==> config.mk <==
export PLATFORM = ihp-sg13g2
export DESIGN_NAME = spi_word_capture
export DESIGN_NICKNAME = d
export VERILOG_FILES = /design/src/rtl/spi_word_capture_pkg.sv /design/src/rtl/spi_word_capture_shift_reg_in.sv /design/src/rtl/spi_word_capture.sv
export SDC_FILE = /design/constraint.sdc
export NUM_CORES = 1
export LEC_CHECK = 0
export ABC_AREA = 1
export BUFFER_PORTS_ARGS = -buffer_cell sg13g2_buf_2
export CORE_UTILIZATION = 41
export DETAILED_ROUTE_END_ITERATION = 10
export RECOVER_POWER = 100
export SETUP_SLACK_MARGIN = 0.05
export SKIP_CTS_REPAIR_TIMING = 1
export SLEW_MARGIN = 20
export SYNTH_ARGS = -nofsm -noshare
export SYNTH_HDL_FRONTEND = slang
export SYNTH_SLANG_ARGS = --single-unit
==> constraint.sdc <==
create_clock -name sys_clk -period 1.5 [get_ports sys_clk]
set_clock_uncertainty 0.15 [all_clocks]
set_input_delay 0.225 -clock sys_clk [delete_from_list [all_inputs] [get_ports sys_clk]]
set_output_delay 0.225 -clock sys_clk [all_outputs]
set_load 0.02 [all_outputs]
==> src/rtl/spi_word_capture_pkg.sv <==
// Shared definitions for the serial word capture block: FSM encoding and
// the bit-counter width helper.
package spi_word_capture_pkg;

  localparam logic [1:0] ST_IDLE  = 2'd0;
  localparam logic [1:0] ST_SHIFT = 2'd1;
  localparam logic [1:0] ST_END   = 2'd2;

  // Counter holds 0..WORD_BITS-1; keep at least one bit for tiny words.
  function automatic int cnt_width(input int word_bits);
    return (word_bits < 2) ? 1 : $clog2(word_bits);
  endfunction

endpackage

==> src/rtl/spi_word_capture_shift_reg_in.sv <==
// Serial-in / parallel-out shift register with selectable bit order.
// par_o is the look-ahead value, so a word completing this cycle is visible now.
module shift_reg_in #(
  parameter int WIDTH     = 8,
  parameter bit MSB_FIRST = 1'b1
) (
  input  logic             clk,
  input  logic             rst_n,
  input  logic             shift_en,
  input  logic             clear,
  input  logic             din,
  output logic [WIDTH-1:0] par_o
);

  logic [WIDTH-1:0] sr_q;
  logic [WIDTH-1:0] shifted;

  // MSB-first enters at bit 0 and moves up; LSB-first enters at the top and moves down.
  generate
    if (MSB_FIRST) begin : g_msb
      assign shifted = {sr_q[WIDTH-2:0], din};
    end else begin : g_lsb
      assign shifted = {din, sr_q[WIDTH-1:1]};
    end
  endgenerate

  always_comb begin
    par_o = sr_q;
    if (clear)         par_o = '0;
    else if (shift_en) par_o = shifted;
  end

  always_ff @(posedge clk) begin
    if (!rst_n) sr_q <= '0;
    else        sr_q <= par_o;
  end

endmodule

==> src/rtl/spi_word_capture.sv <==
// Assembles sampled serial bits into words inside a chip-select frame and
// hands them out through a one-word valid/ready buffer.
module spi_word_capture
  import spi_word_capture_pkg::*;
#(
  parameter int WORD_BITS = 8,
  parameter bit MSB_FIRST = 1'b1
) (
  input  logic                 sys_clk,
  input  logic                 rst_n,
  input  logic                 sample_pulse,
  input  logic                 ser_data,
  input  logic                 frame_n,
  output logic [WORD_BITS-1:0] word_out,
  output logic                 word_valid,
  input  logic                 word_ready,
  output logic                 frame_active,
  output logic                 frame_done,
  output logic                 truncated,
  output logic                 overflow
);

  localparam int CW = cnt_width(WORD_BITS);
  localparam logic [CW-1:0] LAST_BIT = CW'(WORD_BITS - 1);

  logic [1:0]           state_q, state_d;
  logic [CW-1:0]        cnt_q, cnt_d;
  logic [WORD_BITS-1:0] buf_q, buf_d;
  logic                 valid_q, valid_d;
  logic                 ovf_q, ovf_d;

  logic                 start, clr, shift_en, complete;
  logic [WORD_BITS-1:0] word_next;

  always_comb begin
    state_d  = state_q;
    start    = 1'b0;
    clr      = 1'b0;
    shift_en = 1'b0;
    case (state_q)
      ST_IDLE: begin
        if (!frame_n) begin
          state_d = ST_SHIFT;
          start   = 1'b1;
          clr     = 1'b1;
        end
      end
      ST_SHIFT: begin
        // Frame end wins over a coincident sample strobe.
        if (frame_n)           state_d  = ST_END;
        else if (sample_pulse) shift_en = 1'b1;
      end
      ST_END: begin
        state_d = ST_IDLE;
        clr     = 1'b1;
      end
      default: state_d = ST_IDLE;
    endcase
  end

  assign complete = shift_en && (cnt_q == LAST_BIT);

  always_comb begin
    cnt_d = cnt_q;
    if (clr)           cnt_d = '0;
    else if (complete) cnt_d = '0;
    else if (shift_en) cnt_d = cnt_q + CW'(1);
  end

  shift_reg_in #(
    .WIDTH     (WORD_BITS),
    .MSB_FIRST (MSB_FIRST)
  ) u_sr (
    .clk      (sys_clk),
    .rst_n    (rst_n),
    .shift_en (shift_en),
    .clear    (clr),
    .din      (ser_data),
    .par_o    (word_next)
  );

  // The buffer runs independently of the FSM; a held word survives frame edges.
  always_comb begin
    buf_d   = buf_q;
    valid_d = valid_q;
    ovf_d   = ovf_q;
    if (complete) begin
      if (!valid_q || word_ready) begin
        buf_d   = word_next;
        valid_d = 1'b1;
      end else begin
        ovf_d = 1'b1;
      end
    end else if (valid_q && word_ready) begin
      valid_d = 1'b0;
    end
    if (start) ovf_d = 1'b0;
  end

  always_ff @(posedge sys_clk) begin
    if (!rst_n) begin
      state_q <= ST_IDLE;
      cnt_q   <= '0;
      buf_q   <= '0;
      valid_q <= 1'b0;
      ovf_q   <= 1'b0;
    end else begin
      state_q <= state_d;
      cnt_q   <= cnt_d;
      buf_q   <= buf_d;
      valid_q <= valid_d;
      ovf_q   <= ovf_d;
    end
  end

  assign word_out     = buf_q;
  assign word_valid   = valid_q;
  assign overflow     = ovf_q;
  assign frame_active = (state_q == ST_SHIFT);
  assign frame_done   = (state_q == ST_END);
  assign truncated    = (state_q == ST_END) && (cnt_q != '0);

endmodule

* After elaboration in Yosys (flattened, before gate mapping)
Index checks and enable logic that the tools add are counted.
Operators by class: add/sub/neg operators 1, equal/unequal tests 6, multiplexer cells 14, bitwise logic cells 2, reductions and logical operators 14
Operator list (number):
- 2-to-1 mux 8 bit | 2
- 2-to-1 mux 1 bit | 8
- AND reduction 2 bit | 4
- 2-to-1 mux 2 bit | 2
- inequality test 2 bit (second input constant) | 2
- one-hot mux 2 bit (2 select lines) | 1
- adder 3 x 1 -> 3 bit (second input constant) | 1
- equality test 3 bit (second input constant) | 1
- logical AND 1 bit | 3
- nonzero test 3 bit | 1
- OR reduction 3 bit | 1
- equality test 2 x 1 -> 1 bit (second input constant) | 1
- equality test 2 bit (second input constant) | 1
- zero test 2 bit | 1
- inequality test 2 x 1 -> 1 bit (second input constant) | 1
- NOT 1 bit | 2
- one-hot mux 1 bit (2 select lines) | 1
- nonzero test 2 bit | 1
- OR reduction 2 bit | 1
- zero test 1 bit | 1
- logical OR 1 bit | 1
Storage, ports and cells: bits in registers 23, input bits 6, output and inout port bits 13, word-level logic and storage cells 43

* Logic depth before layout (Yosys ltp)
Gate-level depths: netlist of the first run.
depth after elaboration 6, mapped depth 9, depth with buffers taken out 7

* Cells and area by module
From an unflattened synthesis of the first run, not the netlist that was laid out.
Unflattened totals: cells, all modules 154, area total of the unflattened synthesis 2404.1 µm²
Modules (own cells, without submodules):
- spi_word_capture | instances 1, cells each 94, area an instance 1491.4 µm², seq. area each 734.8 µm²
- shift_reg_in | instances 1, cells each 60, area an instance 912.6 µm², seq. area each 391.9 µm²

* Worst setup path before layout of the first run
No wires, ideal clock.
kind input-to-reg, start input port sample_pulse, end register buf_q[5] (netlist: word_out[5]), library setup time 0.118 ns, arrival time 0.755 ns, data required time 1.232 ns, setup slack 0.477 ns, stages on the path 8, buffers on the path 2, path through nand2_1 -> nor2_2 -> nand3_1 -> buf_4 -> buf_8 -> nand2_2 -> nand2_2 -> nor2_2
Between the ends: cells in the longest elaborated chain, start to end 5, elaborated cells between the ends (all ways) 7, classes of those cells mux: 5; reduce/logical: 2
RTL lines:
- start: declaration | line spi_word_capture.sv:11 | input logic sample_pulse,
- 2-to-1 mux 1 bit * | line spi_word_capture.sv:51 | else if (sample_pulse) shift_en = 1'b1;
- 2-to-1 mux 1 bit * | line spi_word_capture.sv:50 | if (frame_n) state_d = ST_END;
- 2-to-1 mux 1 bit * | line spi_word_capture.sv:40 | case (state_q)
- 2-to-1 mux 8 bit or logical AND 1 bit (tied branches) | line spi_word_capture_shift_reg_in.sv:30, spi_word_capture.sv:61
- 2-to-1 mux 8 bit or AND reduction 2 bit (tied branches)
- end signal: assignment | line spi_word_capture.sv:110 | buf_q <= buf_d;
- end: declaration | line spi_word_capture.sv:28 | logic [WORD_BITS-1:0] buf_q, buf_d;
Every way passes the cells marked *; elsewhere a longest branch is shown, timed or not. A chain may end at the register's enable or synchronous reset.

* Worst setup path after layout of the first run
start register state_q[1], end register buf_q[4] (netlist: word_out[4])
Between the ends: cells in the longest elaborated chain, start to end 4, elaborated cells between the ends (all ways) 9, classes of those cells eq/ne: 2; mux: 4; reduce/logical: 3
RTL lines:
- start: declaration | line spi_word_capture.sv:26 | logic [1:0] state_q, state_d;
- start signal: assignment | line spi_word_capture.sv:108 | state_q <= state_d;
- equality test 2 x 1 -> 1 bit | line spi_word_capture.sv:40
- 2-to-1 mux 1 bit | line spi_word_capture.sv:40
- 2-to-1 mux 8 bit or logical AND 1 bit (tied branches) | line spi_word_capture_shift_reg_in.sv:30, spi_word_capture.sv:61
- 2-to-1 mux 8 bit or AND reduction 2 bit (tied branches)
Parallel ways exist; a longest one is shown, timed or not.

==> qor.yml, run 1 <==
sta:
  finalHoldViolations: 0
  fin_setup_tns_ns: 0
  period_share: 0.859
  worst_pin_slew_ns: 0.290
  maxSlewHeadroom: 0.884
  grt_setup_unrepaired: "false"
  setup_viol: 0
  min_period_ns: 1.29
  hold_ws_ns: 0.0568
  fmax_mhz: 776
  drv_fanout: 0
  slew_violations: 0
power:
  peakVddDrop_mv: 4.62
  p_leak_nw: 154
  p_total_mw: 1.15
  power-per-cell-area_mw_per_mm2: 460
synth:
  yosys_warnings: 1
  yosysMostFrequentCell: "nor2_1"
  synthFlopType: "dfrbpq_1"
  yosysUniqueCellTypes: 21
  synth_simple_gate_area_frac: 0.356
  syn_area_per_cell_sq_um: 14.1
  synth_compound_area_frac: 0.0211
  synth_area_sq_mm: 0.00215
  yosysTopAreaCellShare: 0.524
  yosys.area.top_type: "dfrbpq_1"
  synthMuxAreaShare: 0
  ys_ff_latch: 23
  synth_comb_area_leader: "simple AND/OR/NAND/NOR gates"
  synth_commonest_cells: "38 x nor2_1, 24 x nand2_1, 23 x dfrbpq_1"
  syn_inst: 153
  synthTopCellsByArea: "dfrbpq_1 52%, nor2_1 13%, nand2_1 8.1%"
  synthXorXnorAreaFrac: 0.00675
  synth_seq_area_share: 0.524
critical_path:
  r2r_start: "state_q[1]$_SDFFE_PN0P_"
  crit_required_ns: 1.42
  cp-startpoint: "state_q[1]$_SDFFE_PN0P_"
  crit_top_cell: "nand2_1"
  criticalPathCategory: "reg -> reg"
  critPathTopFamily: "simple AND/OR/NAND/NOR gates"
  crit_buf_inv: 2
  crit_chain: "inv_1 > nand2_1 > nor2_2 > nand3_1 > buf_1 > nand2_1 > nand2_1 > nor2_1"
  crit_arrival_ns: 1.21
  worstSetupEndpointType: "register"
  crit_fanout: 8
  cpPeakStageDelay_ns: 0.21
  critPathSlowestCell: "dfrbpq_1"
  start_kind: "register"
hold_path:
  min_path_type: "in -> reg"
  hp-start: "frame_n"
routing:
  drc: 0
  num_vias: 969
  antenna_left: 0
  routedWlPerCell_microns: 16.2
  firstDrtPassIters: 4
  drt_iter0_drc: 47
  drt_wl_total_mm: 3.22
  vias_per_cell: 4.87
placed_design:
  dp_hpwl_mm: 2.61
  port_buffers: 18
  placed_cell_area_sq_mm: 0.00245
  gp_congestion: 0.436
grt:
  first_global_vias: 990
  gr-total-overflow: 0
  grt_start_max_net_pins: 9
  grt_pass1_wl_mm: 5.36
  grt_antenna_before_repair: 0
  grt_use_total: 0.0429
die:
  start_util: 0.439
  core_area_sq_mm: 0.00490
  die-area_sq_mm: 0.0115
  tap_cells: 0
  row_count: 18
  io-pin-count: 19
  die_height_microns: 107
  die_w_microns: 107
clock_tree:
  htreeDepth: 2
  root_buffer: "buf_4"
  cts.clk_slew.worst_paths_ns: 0.04
  clock_latency_ns: 0.19
  clk_path_buf_depth: 2
  cts_tree: "built"
  cts_buffers: 5
  cts_num_sinks: 23
run_status:
  status: "complete, no violations"
cells_and_area:
  final_util: 0.509
  drive_gt1_frac: 0.0854
  nets: 206
  final_cell_area_sq_mm: 0.00249
  n_antenna_cell: 0
  area_growth_pct: 15.9
job:
  cap_violations: 0
==> sequential cells by signal, summed over array words and instances, names as in the netlist <==
name	count
cnt_q	3
u_sr.sr_q	8
word_valid	1
word_out	8
state_q	2
overflow	1
==> cell families (layout without fill, tap and decap cells) <==
kind of cell / Yosys count / in the layout
buffers and inverters: 28 / 52
other: 1 / 23
DFF: 23 / 23
and+or+nand+nor: 95 / 95
xor gates and xnor gates: 1 / 1
AOI/OAI and AO/OA: 5 / 5
==> final timing paths <==
check | endpoint | slack (ns) | cells after the start
hold reg to reg | overflow$_SDFFE_PP0P_ | 0.15 | 2
setup / recovery | word_out[4]$_SDFFE_PN0P_ | 0.21 | 8
hold / removal | state_q[1]$_SDFFE_PN0P_ | 0.06 | 3
setup reg to reg | word_out[4]$_SDFFE_PN0P_ | 0.21 | 8
==> power by group <==
group / switching, mW / internal [mW] / total, mW
Clock: 0.131 / 0.125 / 0.256
Sequential: 0.00267 / 0.835 / 0.837
Combinational: 0.0387 / 0.0152 / 0.0540
Total: 0.172 / 0.975 / 1.15
==> cells in the final DEF, fill, tap and decap left out, drive strengths merged <==
cell type,synthesis,final
dfrbpq,23,23
nand2b,1,1
nand3,9,9
nor3,11,11
inv,23,24
nand2,29,29
nor2,41,41
tiehi,1,23
nor2b,2,2
nor4,1,1
xnor2,1,1
buf,5,28
o21ai,1,1
a21oi,4,4
or2,1,1
==> through the flow <==
stage                     instances  setup WS, ns
after floorplan                 175         0.477
after global placement          193         0.252
after detailed placement        193         0.212
after CTS                       199         0.256
after global routing            199        0.0863
final                           199         0.212
==> area by class of cell <==
| cell class | count | area [sq um] |
|---|---|---|
| clock buffers | 5 | 72.6 |
| clock inverters | 1 | 5.44 |
| fillers | 309 | 2410 |
| inverters | 23 | 127 |
| multi-input cells | 101 | 818 |
| flip-flops and latches | 23 | 1130 |
| tie cells | 23 | 167 |
| repair buffers | 23 | 176 |
==> tightest hold or removal path, delay by kind of cell <==
kind,cells,cell delay (ns)
simple gates,1,0.04
buf+inv,2,0.10
==> layer usage <==
metal | up-vias | global-route usage | wire length, microns
Metal1 | 551 | - | -
Metal2 | 406 | 0.109 | 1790
Metal3 | 12 | 0.0675 | 1400
Metal4 | 0 | 0 | 34
Metal5 | - | 0 | 0
Note: power is estimated with default switching activity, not from simulation.
==> run 2: changes to the inputs <==
--- a/config.mk
+++ b/config.mk
@@ -5,7 +5,6 @@
 export SDC_FILE = /design/constraint.sdc
 export NUM_CORES = 1
 export LEC_CHECK = 0
-export ABC_AREA = 1
 export BUFFER_PORTS_ARGS = -buffer_cell sg13g2_buf_2
 export CORE_UTILIZATION = 41
 export DETAILED_ROUTE_END_ITERATION = 10
==> qor.yml, run 2 <==
clock_tree:
  cts_tree: "built"
  cts.clk_slew.worst_paths_ns: 0.05  # about the same
  clock_latency_ns: 0.19  # about the same
  cts_buffers: 5  # unchanged
  htreeDepth: 2  # unchanged
  root_buffer: "buf_4"
  cts_num_sinks: 23  # unchanged
  clk_path_buf_depth: 2  # unchanged
synth:
  yosys_warnings: 1  # unchanged
  yosysUniqueCellTypes: 22  # +4.8%
  syn_inst: 132  # -14%
  synth_seq_area_share: 0.524  # about the same
  synthTopCellsByArea: "dfrbpq_1 52%, and2_1 6.8%, a21o_1 5.3%"
  synth_simple_gate_area_frac: 0.239  # -0.117
  syn_area_per_cell_sq_um: 16.3  # +16%
  synthFlopType: "dfrbpq_1"
  synthMuxAreaShare: 0  # unchanged
  synth_comb_area_leader: "simple AND/OR/NAND/NOR gates"
  synth_area_sq_mm: 0.00215  # about the same
  synth_compound_area_frac: 0.178  # +0.157
  yosysTopAreaCellShare: 0.524  # about the same
  yosys.area.top_type: "dfrbpq_1"
  synth_commonest_cells: "23 x dfrbpq_1, 16 x and2_1, 10 x a21oi_1, 10 x nand2_1, 10 x o21ai_1"
  ys_ff_latch: 23  # unchanged
  synthXorXnorAreaFrac: 0.0135  # +0.00676
  yosysMostFrequentCell: "dfrbpq_1"
critical_path:
  criticalPathCategory: "reg -> reg"
  worstSetupEndpointType: "register"
  crit_arrival_ns: 1.21  # about the same
  cpPeakStageDelay_ns: 0.26  # +0.05 ns
  critPathSlowestCell: "dfrbpq_1"
  crit_required_ns: 1.41  # about the same
  crit_chain: "nand2b_1 > nor3_2 > buf_1 > a21oi_1 > nor3_1"
  start_kind: "register"
  crit_fanout: 8  # unchanged
cells_and_area:
  multiInputGateArea_sq_um: 922  # +13%
  seq_area_sq_mm: 0.00113  # unchanged
  nets: 190  # -7.8%
  final_util: 0.521  # +0.0126
  layout_common_cells: "26 x buf_1, 23 x dfrbpq_1, 23 x tiehi"
  drive_gt1_frac: 0.0656  # -0.0199
  final_cell_area_sq_mm: 0.00255  # +2.5%
  final_common_cell: "buf_1"
  nFillCells: 313  # +1.3%
  stdcell_count: 183  # -8.0%
  area_growth_pct: 18.8
  n_antenna_cell: 0  # unchanged
run_status:
  status: "complete, no violations"
power:
  p_leak_nw: 149  # -3.2%
  peakVddDrop_mv: 3.74  # -19%
  power-per-cell-area_mw_per_mm2: 446  # -3.0%
  p_total_mw: 1.14  # -0.58%
sta:
  fmax_mhz: 771  # -0.67%
  worst_pin_slew_ns: 0.164  # -0.126 ns
  finalHoldViolations: 0  # unchanged
  min_period_ns: 1.30  # +0.00868 ns
  hold_ws_ns: 0.142  # +0.0850 ns
  maxSlewHeadroom: 0.935  # +0.0503
  setup_viol: 0  # unchanged
  drv_fanout: 0  # unchanged
  period_share: 0.865  # +0.00579
  grt_setup_unrepaired: "false"
  fin_setup_tns_ns: 0  # unchanged
  slew_violations: 0  # unchanged
  layout_setup_ws_ns: 0.203  # -0.00868 ns
grt:
  grt_antenna_before_repair: 0  # unchanged
  grt_pass1_wl_mm: 6.29  # +17%
  grt_start_max_net_pins: 9  # unchanged
  first_global_vias: 1074  # +8.5%
  gr-total-overflow: 0  # unchanged
  grt_use_total: 0.0506  # +0.00767
die:
  core_area_sq_mm: 0.00490  # unchanged
  start_util: 0.439  # about the same
  row_count: 18  # unchanged
  die-area_sq_mm: 0.0115  # about the same
  io-pin-count: 19  # unchanged
  die_height_microns: 107  # about the same
  die_w_microns: 107  # about the same
  tap_cells: 0  # unchanged
routing:
  routedWlPerCell_microns: 20.9  # +29%
  vias_per_cell: 5.58  # +15%
  antenna_left: 0  # unchanged
  drc: 0  # unchanged
  drt_wl_total_mm: 3.83  # +19%
  firstDrtPassIters: 4  # unchanged
  drt_iter0_drc: 111  # +140%
  num_vias: 1022  # +5.5%
hold_path:
  min_path_type: "in -> reg"
placed_design:
  dp_hpwl_mm: 3.00  # +15%
  gp_congestion: 0.480  # +10%
  placed_cell_area_sq_mm: 0.00251  # +2.6%
  placed_cells: 177  # -8.3%
  pre_cts_ws_ns: 0.172  # -0.0398 ns
  port_buffers: 18  # unchanged
job:
  cap_violations: 0  # unchanged
run 2: cell count changes after synthesis, moves of 6 or more:
cell     previous run  this run
a21o_1              0         9
a21oi_1             4        10
a22oi_1             0         8
and2_1              0        16
inv_1              21         5
nand2_1            24        10
nor2_1             38         4
o21ai_1             1        10
run 2: critical path, delay by kind of cell (launching register included):
kind,cells,cell delay [ns]
AND/OR/NAND/NOR,3,0.45
AO/OA/AOI/OAI,1,0.10
buffers and inverters,1,0.21
flip-flops,1,0.26
run 2: report_power, final:
part / internal, mW / switching (mW) / total (mW)
logic: 0.0143 / 0.0325 / 0.0468
clock network: 0.125 / 0.135 / 0.261
registers: 0.830 / 0.00263 / 0.833
run 2: cells by family after synthesis:
group / Yosys count
xor gates and xnor gates: 2
other: 1
AOI/OAI and AO/OA: 37
DFF: 23
and+or+nand+nor: 56
buffers and inverters: 13
run 2: worst paths after layout:
path,from,endpoint,slack (ns),cells after the start
max,state_q[0]$_SDFFE_PN0P_,overflow$_SDFFE_PP0P_,0.20,5
min,word_ready,overflow$_SDFFE_PP0P_,0.14,4
max reg2reg,state_q[0]$_SDFFE_PN0P_,overflow$_SDFFE_PP0P_,0.20,5
min reg2reg,overflow$_SDFFE_PP0P_,overflow$_SDFFE_PP0P_,0.16,2
run 2: layout make-up:
class / count / area share
Clock buffer: 5 / 0.0284
Tie cell: 23 / 0.0653
Timing Repair Buffer: 31 / 0.0916
Clock inverter: 1 / 0.00213
Multi-Input combinational cell: 95 / 0.361
Sequential cell: 23 / 0.441
Inverter: 5 / 0.0107
run 2: layer usage:
layer / global-route usage / wire [microns]
Metal5: 0 / 0
Metal3: 0.0824 / 1740
Metal4: 0.000852 / 44
Metal2: 0.124 / 2050
==> run 3: changes to the inputs <==
--- a/config.mk
+++ b/config.mk
@@ -6,8 +6,9 @@
 export NUM_CORES = 1
 export LEC_CHECK = 0
 export BUFFER_PORTS_ARGS = -buffer_cell sg13g2_buf_2
-export CORE_UTILIZATION = 41
+export CORE_UTILIZATION = 50
 export DETAILED_ROUTE_END_ITERATION = 10
+export PLACE_DENSITY = 0.73
 export RECOVER_POWER = 100
 export SETUP_SLACK_MARGIN = 0.05
 export SKIP_CTS_REPAIR_TIMING = 1
==> qor.yml, run 3 (synthesized netlist as in run 2, its figures left out) <==
cells_and_area:
  n_antenna_cell: 0  # unchanged
  layout_common_cells: "27 x buf_1, 23 x dfrbpq_1, 23 x tiehi"
  area_growth_pct: 18.1
  drive_gt1_frac: 0.0707  # +0.00508
  stdcell_count: 184  # +0.55%
  final_common_cell: "buf_1"
  nets: 191  # +0.53%
sta:
  period_share: 0.856  # -0.00885
  drv_fanout: 0  # unchanged
  finalHoldViolations: 0  # unchanged
  grt_setup_unrepaired: "false"
  maxSlewHeadroom: 0.927  # -0.00718
  worst_pin_slew_ns: 0.182  # +0.0180 ns
  fin_setup_tns_ns: 0  # unchanged
  fmax_mhz: 779  # +1.0%
  slew_violations: 0  # unchanged
  min_period_ns: 1.28  # -0.0133 ns
  setup_viol: 0  # unchanged
critical_path:
  crit_required_ns: 1.45  # +0.04 ns
  critPathSlowestCell: "dfrbpq_1"
  r2r_start: "cnt_q[0]$_SDFFE_PP0P_"
  r2r-end: "word_out[2]$_SDFFE_PN0P_"
  rrSetupSlack_ns: 0.22  # about the same
  critPathTopFamily: "buffers and inverters"
  crit_buf_inv: 2  # +1
  cpPeakStageDelay_ns: 0.24  # -0.02 ns
  crit_fanout: 8  # unchanged
  criticalPathCategory: "reg -> reg"
  crit_top_cell: "buf_1"
  crit_chain: "nand3b_1 > nor3_2 > buf_1 > buf_1 > a21oi_1 > a21o_1"
  r2r.worst_path.cells: 6  # +1
  start_kind: "register"
  worstSetupEndpointType: "register"
  crit_arrival_ns: 1.23  # +0.02 ns
clock_tree:
  cts_tree: "built"
  cts_buffers: 5  # unchanged
  root_buffer: "buf_2"
  clk_path_buf_depth: 2  # unchanged
  cts.clk_slew.worst_paths_ns: 0.07  # +0.02 ns
  clock_latency_ns: 0.20  # about the same
  cts_num_sinks: 23  # unchanged
  htreeDepth: 2  # unchanged
hold_path:
  hold_path_depth: 2  # -2
  hp-start: "rst_n"
  worstHoldEndpoint: "u_sr.sr_q[7]$_SDFF_PN0_"
  min_path_type: "in -> reg"
power:
  switchingPower_uw: 163  # -4.5%
  power-per-cell-area_mw_per_mm2: 422  # -5.4%
  pwr-share-seq: 0.771  # +0.040
  p_leak_nw: 92.9  # -38%
  switching_share: 0.152  # +0.00244
  peakVddDrop_mv: 4.18  # +12%
  p_int_uw: 909  # -6.3%
  combPwrFrac: 0.046  # +0.005
  pwr-share-clk: 0.183  # -0.045
grt:
  grt_start_max_net_pins: 9  # unchanged
  grt_use_total: 0.0573  # +0.00674
  gr-total-overflow: 0  # unchanged
  grt_antenna_before_repair: 0  # unchanged
  grt_pass1_wl_mm: 6.19  # -1.6%
  first_global_vias: 1069  # -0.47%
die:
  die-area_sq_mm: 0.0101  # -12%
  die_w_microns: 101  # -6.4%
  die_height_microns: 101  # -6.4%
  start_util: 0.545  # +0.106
  io-pin-count: 19  # unchanged
  core_area_sq_mm: 0.00395  # -19%
  tap_cells: 0  # unchanged
  row_count: 16  # -2
job:
  cap_violations: 0  # unchanged
placed_design:
  placed_cells: 178  # +0.56%
  gp_congestion: 0.473  # -1.3%
  dp_hpwl_mm: 2.85  # -5.0%
  port_buffers: 18  # unchanged
routing:
  antenna_left: 0  # unchanged
  firstDrtPassIters: 4  # unchanged
  drc: 0  # unchanged
  routedWlPerCell_microns: 20.5  # -1.9%
  drt_wl_total_mm: 3.77  # -1.4%
  wl_metal2_mm: 1.85  # -9.8%
  num_vias: 1046  # +2.3%
  drt_iter0_drc: 140  # +26%
  wl_metal4_microns: 201  # +360%
  vias_per_cell: 5.68  # +1.8%
  dr_wl_metal3_mm: 1.73  # -0.58%
run_status:
  status: "complete, no violations"
[run 3: cell types whose count changed in the layout (fill, tap and decap cells not counted)]
| cell | change |
|---|---|
| buf_2 | +5 |
| buf_4 | -5 |
| buf_1 | +1 |
| nor2b_1 | -1 |
| nor2b_2 | +1 |
[run 3: layout make-up]
| class | instances | area, sq um |
|---|---|---|
| Timing Repair Buffer | 32 | 241 |
| Clock buffer | 5 | 45.4 |
| Tie cell | 23 | 167 |
| Sequential cell | 23 | 1130 |
| Fill cell | 225 | 1410 |
| Clock inverter | 1 | 5.44 |
| Inverter | 5 | 27.2 |
| Multi-Input combinational cell | 95 | 925 |
[run 3: per-stage QoR]
stage / util / power, mW / area, sq um / worst slack, ns / hold WS (ns)
after floorplan: - / 0.874 / 2310 / 0.444 / 0.159
after detailed placement: 0.636 / 0.891 / 2510 / 0.179 / 0.150
final: 0.643 / 1.07 / 2540 / 0.216 / 0.0725
after CTS: 0.649 / 1.08 / 2560 / 0.207 / 0.0606
after global routing: 0.643 / 1.11 / 2540 / 0.0796 / 0.0426
after global placement: 0.636 / 0.890 / 2510 / 0.207 / 0.144
[run 3: how the worst max path moves through the flow]
stage / startpoint / end / slack, ns / cells after the start
after floorplan: state_q[1]$_SDFFE_PN0P_ / truncated / 0.44 / 3
after global placement: frame_n / word_out[0]$_SDFFE_PN0P_ / 0.21 / 7
after detailed placement: frame_n / word_out[0]$_SDFFE_PN0P_ / 0.18 / 7
after CTS: state_q[1]$_SDFFE_PN0P_ / truncated / 0.21 / 4
after global routing: cnt_q[0]$_SDFFE_PP0P_ / word_out[2]$_SDFFE_PN0P_ / 0.08 / 6
final: cnt_q[0]$_SDFFE_PP0P_ / word_out[2]$_SDFFE_PN0P_ / 0.22 / 6
[run 3: per-layer routing]
layer   track usage  up-vias  part of all wire
Metal5            0        -                 0
Metal4     0.000990        0             0.053
Metal3       0.0893       38              0.46
Metal2        0.146      456              0.49
Metal1            -      552                 -
[run 3: worst register-to-register path: stages (launching register included)]
cell      delay, ns
dfrbpq_1       0.24
nand3b_1       0.16
nor3_2         0.11
buf_1          0.21
buf_1          0.14
a21oi_1        0.07
a21o_1         0.11
[run 3: power by group through the flow]
| stage | registers [mW] | logic (mW) | clock network [mW] |
|---|---|---|---|
| after global routing | 0.823 | 0.0548 | 0.230 |
| final | 0.826 | 0.0491 | 0.196 |
| after detailed placement | 0.843 | 0.0481 | 0 |
| after CTS | 0.826 | 0.0483 | 0.204 |
| after global placement | 0.843 | 0.0474 | 0 |
| after floorplan | 0.843 | 0.0304 | 0 |
